`src/rtl/counter_mod_n_if.sv`:
```
// counter_mod_n_if
//   Groups the control and status signals of counter_mod_n.
//   master: drives en, up, load, load_val; observes count, reached, wraps.
//   slave : the counter itself.
// Signals
//   en        count enable
//   up        direction, 1 = up, 0 = down
//   load      synchronous load strobe
//   load_val  value loaded when load=1 (WIDTH bits)
//   count     current count (WIDTH bits)
//   reached   terminal-count indication
//   wraps     rollover tally (WRAP_W bits)
interface counter_mod_n_if #(
   parameter int unsigned WIDTH  = 16,
   parameter int unsigned WRAP_W = 8
);
   logic              en;
   logic              up;
   logic              load;
   logic [WIDTH-1:0]  load_val;
   logic [WIDTH-1:0]  count;
   logic              reached;
   logic [WRAP_W-1:0] wraps;

   modport master (
      output en, up, load, load_val,
      input  count, reached, wraps
   );

   modport slave (
      input  en, up, load, load_val,
      output count, reached, wraps
   );
endinterface

```
`src/rtl/counter_mod_n.sv`:
```
// counter_mod_n
//   Modulo-MODULUS up/down counter with enable, synchronous load (clamped to
//   MODULUS-1), terminal-count indication and a rollover tally.
//   Optional macro COUNTER_SATURATE_EN selects saturate mode: counting stops at
//   the terminal value, wraps stays 0 and reached becomes a registered level.
// Ports
//   tick        clock, rising edge
//   runCounter  asynchronous active-low reset
//   bus         counter_mod_n_if.slave (en, up, load, load_val in;
//               count, reached, wraps out, all registered)
// Parameters
//   WIDTH    count register width
//   MODULUS  count range 0..MODULUS-1, 2 <= MODULUS <= 2**WIDTH
//   WRAP_W   rollover counter width
module counter_mod_n #(
   parameter int unsigned WIDTH   = 16,
   parameter int unsigned MODULUS = 10000,
   parameter int unsigned WRAP_W  = 8
) (
   input  logic            tick,
   input  logic            runCounter,
   counter_mod_n_if.slave  bus
);

   // MODULUS-1 always fits in WIDTH bits, even for MODULUS = 2**WIDTH.
   localparam logic [WIDTH-1:0] TERM = WIDTH'(MODULUS - 1);
   localparam logic [WIDTH-1:0] ZERO = '0;

   logic [WIDTH-1:0]  count_q, count_d;
   logic              reached_q, reached_d;
   logic [WRAP_W-1:0] wraps_q, wraps_d;
   logic [WIDTH-1:0]  load_clamped;

   assign load_clamped = (bus.load_val > TERM) ? TERM : bus.load_val;

`ifdef COUNTER_SATURATE_EN
   always_comb begin
      count_d = count_q;
      wraps_d = '0;
      if (bus.load) begin
         count_d = load_clamped;
      end else if (bus.en) begin
         if (bus.up) begin
            count_d = (count_q == TERM) ? count_q : count_q + WIDTH'(1);
         end else begin
            count_d = (count_q == ZERO) ? count_q : count_q - WIDTH'(1);
         end
      end
      // Level against the terminal value of the direction currently selected.
      reached_d = (count_d == (bus.up ? TERM : ZERO));
   end
`else
   always_comb begin
      count_d   = count_q;
      reached_d = 1'b0;
      wraps_d   = wraps_q;
      if (bus.load) begin
         count_d = load_clamped;
      end else if (bus.en) begin
         if (bus.up) begin
            // Compare before incrementing so MODULUS = 2**WIDTH cannot overflow.
            if (count_q == TERM) begin
               count_d   = ZERO;
               reached_d = 1'b1;
               wraps_d   = wraps_q + WRAP_W'(1);
            end else begin
               count_d = count_q + WIDTH'(1);
            end
         end else begin
            if (count_q == ZERO) begin
               count_d   = TERM;
               reached_d = 1'b1;
               wraps_d   = wraps_q + WRAP_W'(1);
            end else begin
               count_d = count_q - WIDTH'(1);
            end
         end
      end
   end
`endif

   always_ff @(posedge tick or negedge runCounter) begin
      if (!runCounter) begin
         count_q   <= '0;
         reached_q <= 1'b0;
         wraps_q   <= '0;
      end else begin
         count_q   <= count_d;
         reached_q <= reached_d;
         wraps_q   <= wraps_d;
      end
   end

   assign bus.count   = count_q;
   assign bus.reached = reached_q;
   assign bus.wraps   = wraps_q;

endmodule

```
`src/flat_wrapper.sv`:
```
// flat-port wrapper written by rule: the top's interface ports become plain ports
module counter_mod_n_flat 
#(
   parameter int unsigned WIDTH   = 16,
   parameter int unsigned MODULUS = 10000,
   parameter int unsigned WRAP_W  = 8
)
  (tick, runCounter, bus_en, bus_up, bus_load, bus_load_val, bus_count, bus_reached, bus_wraps);
  counter_mod_n_if #(.WIDTH(WIDTH), .WRAP_W(WRAP_W)) bus_i ();
  input  logic tick;
  input  logic runCounter;
  input wire logic [$bits(bus_i.en)-1:0] bus_en;
  input wire logic [$bits(bus_i.up)-1:0] bus_up;
  input wire logic [$bits(bus_i.load)-1:0] bus_load;
  input wire logic [$bits(bus_i.load_val)-1:0] bus_load_val;
  output wire logic [$bits(bus_i.count)-1:0] bus_count;
  output wire logic [$bits(bus_i.reached)-1:0] bus_reached;
  output wire logic [$bits(bus_i.wraps)-1:0] bus_wraps;
  assign bus_i.en = bus_en;
  assign bus_i.up = bus_up;
  assign bus_i.load = bus_load;
  assign bus_i.load_val = bus_load_val;
  assign bus_count = bus_i.count;
  assign bus_reached = bus_i.reached;
  assign bus_wraps = bus_i.wraps;
  counter_mod_n #(.WIDTH(WIDTH), .MODULUS(MODULUS), .WRAP_W(WRAP_W)) u_core (.tick(tick), .runCounter(runCounter), .bus(bus_i));
endmodule
```
`config.mk`:
```
export PLATFORM = asap7
export DESIGN_NAME = counter_mod_n_flat
export DESIGN_NICKNAME = d
export VERILOG_FILES = /design/src/rtl/counter_mod_n_if.sv /design/src/rtl/counter_mod_n.sv /design/src/flat_wrapper.sv
export SDC_FILE = /design/constraint.sdc
export NUM_CORES = 1
export LEC_CHECK = 0
export ABC_AREA = 1
export BUFFER_PORTS_ARGS = -buffer_cell BUFx3_ASAP7_75t_R
export CAP_MARGIN = 0
export CORE_MARGIN = 2
export CORE_UTILIZATION = 50
export CORNER = BC
export CTS_BUF_LIST = BUFx8_ASAP7_75t_R
export DETAILED_ROUTE_END_ITERATION = 7
export PLACE_DENSITY_LB_ADDON = 0.25
export SYNTH_ARGS = -nofsm -noshare
export SYNTH_HDL_FRONTEND = slang
export SYNTH_SLANG_ARGS = --single-unit
```
`constraint.sdc`:
```
# times in ps, capacitances in fF
create_clock -name tick -period 260 [get_ports tick]
set_input_delay 13 -clock tick [delete_from_list [all_inputs] [get_ports tick]]
set_output_delay 13 -clock tick [all_outputs]
set_load 2 [all_outputs]
```
==> impl_metrics.ini, run 1 <==
[hold_path]
holdPathEnd = u_core.bus.count[9]
min_path_type = in -> reg
holdPathStages = 5
worstHoldStart = bus_load_val[9]

[logic_synthesis]
ys_seq_elements = 25
ys_seq_area_share_pct = 25.7
netlist_area_sq_um = 36.9
synth_xor_area_share_pct = 9.16
synth-compound-area-share_pct = 24.9
synth_warnings = 1
netlist_instances = 306
yosys.area_share.simple_pct = 32.2
synth_comb_area_leader = simple AND/OR/NAND/NOR gates
yosysUniqueCellTypes = 26
synthAdderAreaFrac_pct = 0
syn_area_per_cell_sq_um = 0.121

[power]
powerDensity_nw_per_um2 = 12900
power.share.combinational_pct = 50.2
pwr-share-clk_pct = 18.9
internal_power_uw = 334
power_uw = 571
seq_power_share_pct = 30.9
leakagePower_nw = 25.4
p_switching_uw = 236
p_sw_share_pct = 41.4
ir_drop_v = 0.00327

[finish]
seq_area_sq_um = 9.48
final_common_cell = NAND2x1
stdcell_area_sq_um = 44.3
areaGrowthSynthToFinish_pct = 19.9
drive_above_1_share_pct = 30.9
antenna_cells = 0
final.fill_count = 448
multiInputGateArea_sq_um = 24.5
stdcell_count = 441
final_cell_mix = NAND2x1 (54), BUFx3 (46), INVx1 (40), OAI21x1 (40), NOR2x1 (34)
fin_util_pct = 62.0
fin_nets = 401

[timing]
final_max_slew_viol_count = 0
rsz0062_at_grt = false
period_share_pct = 87.8
worst_hold_slack_ps = -0.206
final-hold-violation-count = 1
fmax_mhz = 4380
finalCriticalPeriod_ps = 228
worst_pin_slew_ps = 119
max_slew_margin_pct = 62.8
setup_violations = 0
fin_tns_setup_ps = 0
fin_skew_ps = 2.39

[cts]
worst_skew_pair.late_latency_ps = 36
clkSinkCount = 25
clk_path_buf_depth = 2
clockRootBuffer = BUFx8
tritoncts = built
numCtsBuffers = 3
htree_levels = 1
post-cts-setup-buffer-count = 0
clk_pin_slew_ps = 16
post_cts_resized = 0

[global_routing]
grt_usage_pct = 6.05
gr-total-overflow = 0
grt_max_degree = 26
grt_pass1_wl_um = 1300
first_global_vias = 2635

[worst_setup_path]
path_buf_inv = 2
critPathRequiredTime_ps = 283
setup.worst_path.start_class = register
path_cells = NOR2x2 -> NAND2x2 -> INVx2 -> NAND2x1 -> OAI21x1 -> NAND2x2 -> NOR2x2 -> INVx5 -> OAI21x1
critical_path_class = reg -> reg
cp_top_family = simple AND/OR/NAND/NOR gates
reg2reg_depth = 9
crit_slowest_cell = DFFASRHQNx1
crit_path_end_kind = register
crit_fanout = 8
worstReg2RegEnd = u_core.bus.wraps[7]
cpPeakStageDelay_ps = 61
r2r_slack_ps = 32
timing.rr.start = u_core.bus.count[1]
arrival_ps = 251

[detailed_routing]
vias_per_cell = 6.09
first_pass_iters = 2
drt-initial-drc-count = 9
wl_m2_um = 301
route.vias.total = 2686
postRouteAntennaNets = 0
routedWlPerCell_um = 1.76
wl_um = 776
wl_m3_um = 373
m4WireLength_um = 76
drc = 0

[floorplan]
die_h_um = 12.6
core_sq_um = 71.4
fp-row-count = 31
dieArea_sq_um = 159
io_pins = 46
initial_core_util_pct = 51.7
chipWidth_um = 12.6

[place]
place_area_sq_um = 43.0
gp_congestion = 0.548
portBuffers = 45
place_inst = 428
dpl.hpwl_um = 650

[run_status]
violations = negative hold slack
status = finished, violations left

[flow_run]
max_cap_viol_count = 0
[repair_timing]
item,4_1_cts,5_1_grt
endpoints found under the hold margin,29,1
hold buffers,8,1
endpoints found under the setup margin,0,0
[state kept, by name, indices dropped and copies added, names as in the netlist]
register,count
u_core.bus.count,16
u_core.bus.wraps,8
u_core.bus.reached,1
[final cells by class]
class,count,area share (%)
tie,25,2.47
inverter,44,4.57
multi-input combinational,225,55.2
timing repair buffer,56,10.9
sequential,25,21.4
clock inverter,1,0.197
tap,62,4.08
clock buffer,3,1.18
[worst min-delay path: stages]
cell and delay, ps:
BUFx3 10, INVx1 6, OAI21x1 6, AOI21x1 8, NAND2x1 6
[metrics by stage]
| stage | hold slack (ps) | worst slack, ps |
|---|---|---|
| 4_1_cts | 0.239 | 34.9 |
| 3_3_place_gp | 19.3 | 39.7 |
| 3_5_place_dp | 19.8 | 36.2 |
| 6_report | -0.206 | 31.8 |
| 2_1_floorplan | -3.90 | 38.5 |
| 5_1_grt | 1.54 | 20.9 |
[routing by layer]
metal,up-vias,share of wire (%),GRT usage [%]
M1,1083,-,-
M2,1461,39,13.5
M3,117,48,12.2
M4,25,9.8,1.94
M5,0,3.1,1.68
M6,0,0,0
M7,-,0,0
[synthesized netlist by cell type]
library cell / instances / share of area (%)
AND2x2: 9 / 2.1
AND3x1: 4 / 0.95
AO21x1: 7 / 1.7
AOI21x1: 18 / 5.7
AOI22x1: 4 / 1.6
BUFx2: 4 / 0.79
BUFx3: 6 / 1.4
BUFx4f: 1 / 0.32
DFFASRHQNx1: 25 / 26
INVx1: 40 / 4.7
INVx2: 3 / 0.47
INVx5: 1 / 0.28
NAND2x1: 54 / 13
NAND2x2: 6 / 2.4
NAND3x1: 4 / 1.7
NOR2x1: 34 / 8.1
NOR2x2: 5 / 2.0
NOR3x1: 2 / 0.87
OA21x2: 12 / 3.3
OAI21x1: 40 / 13
OR2x2: 1 / 0.24
OR4x1: 4 / 1.1
TIEHIx1: 1 / 0.12
XNOR2x2: 1 / 0.43
XOR2x1: 1 / 0.47
XOR2x2: 19 / 8.2
[logic make-up (layout without fill, tap and decap cells)]
logic type | count (synthesis) | after routing
xor gates and xnor gates | 21 | 21
other | 1 | 25
buffers and inverters | 55 | 104
DFF | 25 | 25
and+or+nand+nor | 123 | 123
AOI/OAI and AO/OA | 81 | 81
[worst max-delay path by stage]
stage,start,end,slack [ps],cells after the start
final,u_core.bus.count[1],u_core.bus.wraps[7],32,9
after global routing,u_core.bus.count[1],u_core.bus.wraps[1],21,9
after CTS,u_core.bus.count[1],u_core.bus.wraps[7],35,9
after detailed placement,u_core.bus.count[1],u_core.bus.wraps[7],36,9
after global placement,u_core.bus.count[1],u_core.bus.wraps[7],40,9
after floorplan,u_core.bus.count[0],u_core.bus.count[12],38,8
[power groups by stage]
stage / sequential [mW] / combinational (mW) / clock [mW]
3_5_place_dp: 0.179 / 0.285 / 0
5_1_grt: 0.179 / 0.302 / 0.112
4_1_cts: 0.177 / 0.289 / 0.109
3_3_place_gp: 0.178 / 0.283 / 0
6_report: 0.176 / 0.286 / 0.108
2_1_floorplan: 0.169 / 0.227 / 0
Note: power is estimated with default switching activity, not from simulation.
==> inputs of run 2 (changes only) <==
- PLACE_DENSITY: default -> 0.8
- PLACE_DENSITY_LB_ADDON: 0.25 -> default
- RECOVER_POWER: default -> 100
==> impl_metrics.ini, run 2 (same netlist as run 1, synthesis figures left out) <==
[run_status]
status = finished, violations left
violations = negative hold slack

[floorplan]
initial_core_util_pct = 51.7
chipWidth_um = 12.6
io_pins = 46
dieArea_sq_um = 159
die_h_um = 12.6
fp-row-count = 31
core_sq_um = 71.4

[finish]
final.fill_count = 411
stdcell_count = 440
antenna_cells = 0
multiInputGateArea_sq_um = 24.3
seq_area_sq_um = 9.48
fin_nets = 400
largest_reg_flops = 16
stdcell_area_sq_um = 43.6
fin_util_pct = 61.1
drive_above_1_share_pct = 29.4
areaGrowthSynthToFinish_pct = 18.1
final_common_cell = NAND2x1
final_cell_mix = NAND2x1 (55), INVx1 (42), OAI21x1 (40)

[detailed_routing]
vias_per_cell = 6.27
routedWlPerCell_um = 1.79
postRouteAntennaNets = 0
route.vias.total = 2757
drc = 0
first_pass_iters = 4
drt-initial-drc-count = 43
wl_um = 789

[global_routing]
first_global_vias = 2537
gr-total-overflow = 0
grt_usage_pct = 6.00
grt_max_degree = 26
grt_pass1_wl_um = 1280

[cts]
clk_path_buf_depth = 2
clkSinkCount = 25
clockRootBuffer = BUFx8
tritoncts = built
htree_levels = 1
post_cts_resized = 0
post-cts-setup-buffer-count = 0
worst_skew_pair.late_latency_ps = 37
numCtsBuffers = 3
clk_pin_slew_ps = 16

[power]
ir_drop_v = 0.00320
leakagePower_nw = 24.5
powerDensity_nw_per_um2 = 12800

[hold_path]
min_path_type = in -> reg

[place]
gp_congestion = 0.560
place_area_sq_um = 43.0
place_inst = 428
dpl.hpwl_um = 636
portBuffers = 45

[timing]
max_slew_margin_pct = 61.6
fin_tns_setup_ps = 0
period_share_pct = 91.9
finalCriticalPeriod_ps = 239
final_max_slew_viol_count = 0
rsz0062_at_grt = false
worst_pin_slew_ps = 123
fmax_mhz = 4180
fin_skew_ps = 2.84
final-hold-violation-count = 3
setup_violations = 0
worst_hold_slack_ps = -0.860

[worst_setup_path]
setup.worst_path.start_class = register
crit_path_end_kind = register
critical_path_class = reg -> reg
crit_fanout = 7
critPathRequiredTime_ps = 282
arrival_ps = 261

[flow_run]
max_cap_viol_count = 0
run 2: worst paths after layout:
path | from | slack (ps) | endpoint | cells after the start
hold reg to reg | u_core.bus.wraps[7] | 49 | u_core.bus.wraps[7] | 3
setup reg to reg | u_core.bus.count[0] | 21 | u_core.bus.count[12] | 8
max in group asynchronous | runCounter | 229 | u_core.bus.count[1] | 3
min in group asynchronous | runCounter | 10 | u_core.bus.wraps[3] | 3
setup / recovery | u_core.bus.count[0] | 21 | u_core.bus.count[12] | 8
hold / removal | bus_load_val[9] | -0.9 | u_core.bus.count[9] | 5
run 2: routing by layer:
metal / vias up / GRT usage, % / wire length (um)
M1: 1082 / - / -
M3: 152 / 12.0 / 376
M4: 24 / 1.54 / 73
M5: 0 / 1.66 / 24
M6: 0 / 0 / 0
M2: 1499 / 13.8 / 316
M7: - / 0 / 0
run 2: timing repair:
item,in CTS,in global routing
setup endpoints to repair,0,0
hold buffers,8,0
endpoints found under the hold margin,29,0
run 2: cell type report:
cell class	count	area share [%]
well taps	62	4.14
clock buffers	3	1.20
tie cells	25	2.51
repair buffers	55	9.96
clock inverters	1	0.201
flip-flops and latches	25	21.7
inverters	44	4.58
multi-input cells	225	55.7
run 2: metrics by stage:
| stage | power, mW | worst slack (ps) |
|---|---|---|
| after floorplan | 0.396 | 38.5 |
| after global placement | 0.460 | 38.3 |
| after detailed placement | 0.463 | 35.0 |
| after CTS | 0.571 | 33.0 |
| after global routing | 0.578 | 12.7 |
| final | 0.557 | 21.0 |
run 2: report_power, final:
part | leakage, nW | switching (mW) | total (mW) | internal, mW
clock | 0.522 | 0.0524 | 0.108 | 0.0551
combinational | 21.2 | 0.148 | 0.273 | 0.124
sequential | 2.76 | 0.0320 | 0.177 | 0.145
run 2: worst max-delay path: stages (launching register included):
cell and delay, ps:
DFFASRHQNx1 60, NAND2x2 19, NOR2x1 34, NAND2x2 23
NOR2x1 17, AOI21x1 22, BUFx3 26, AOI21x1 11
OAI21x1 10
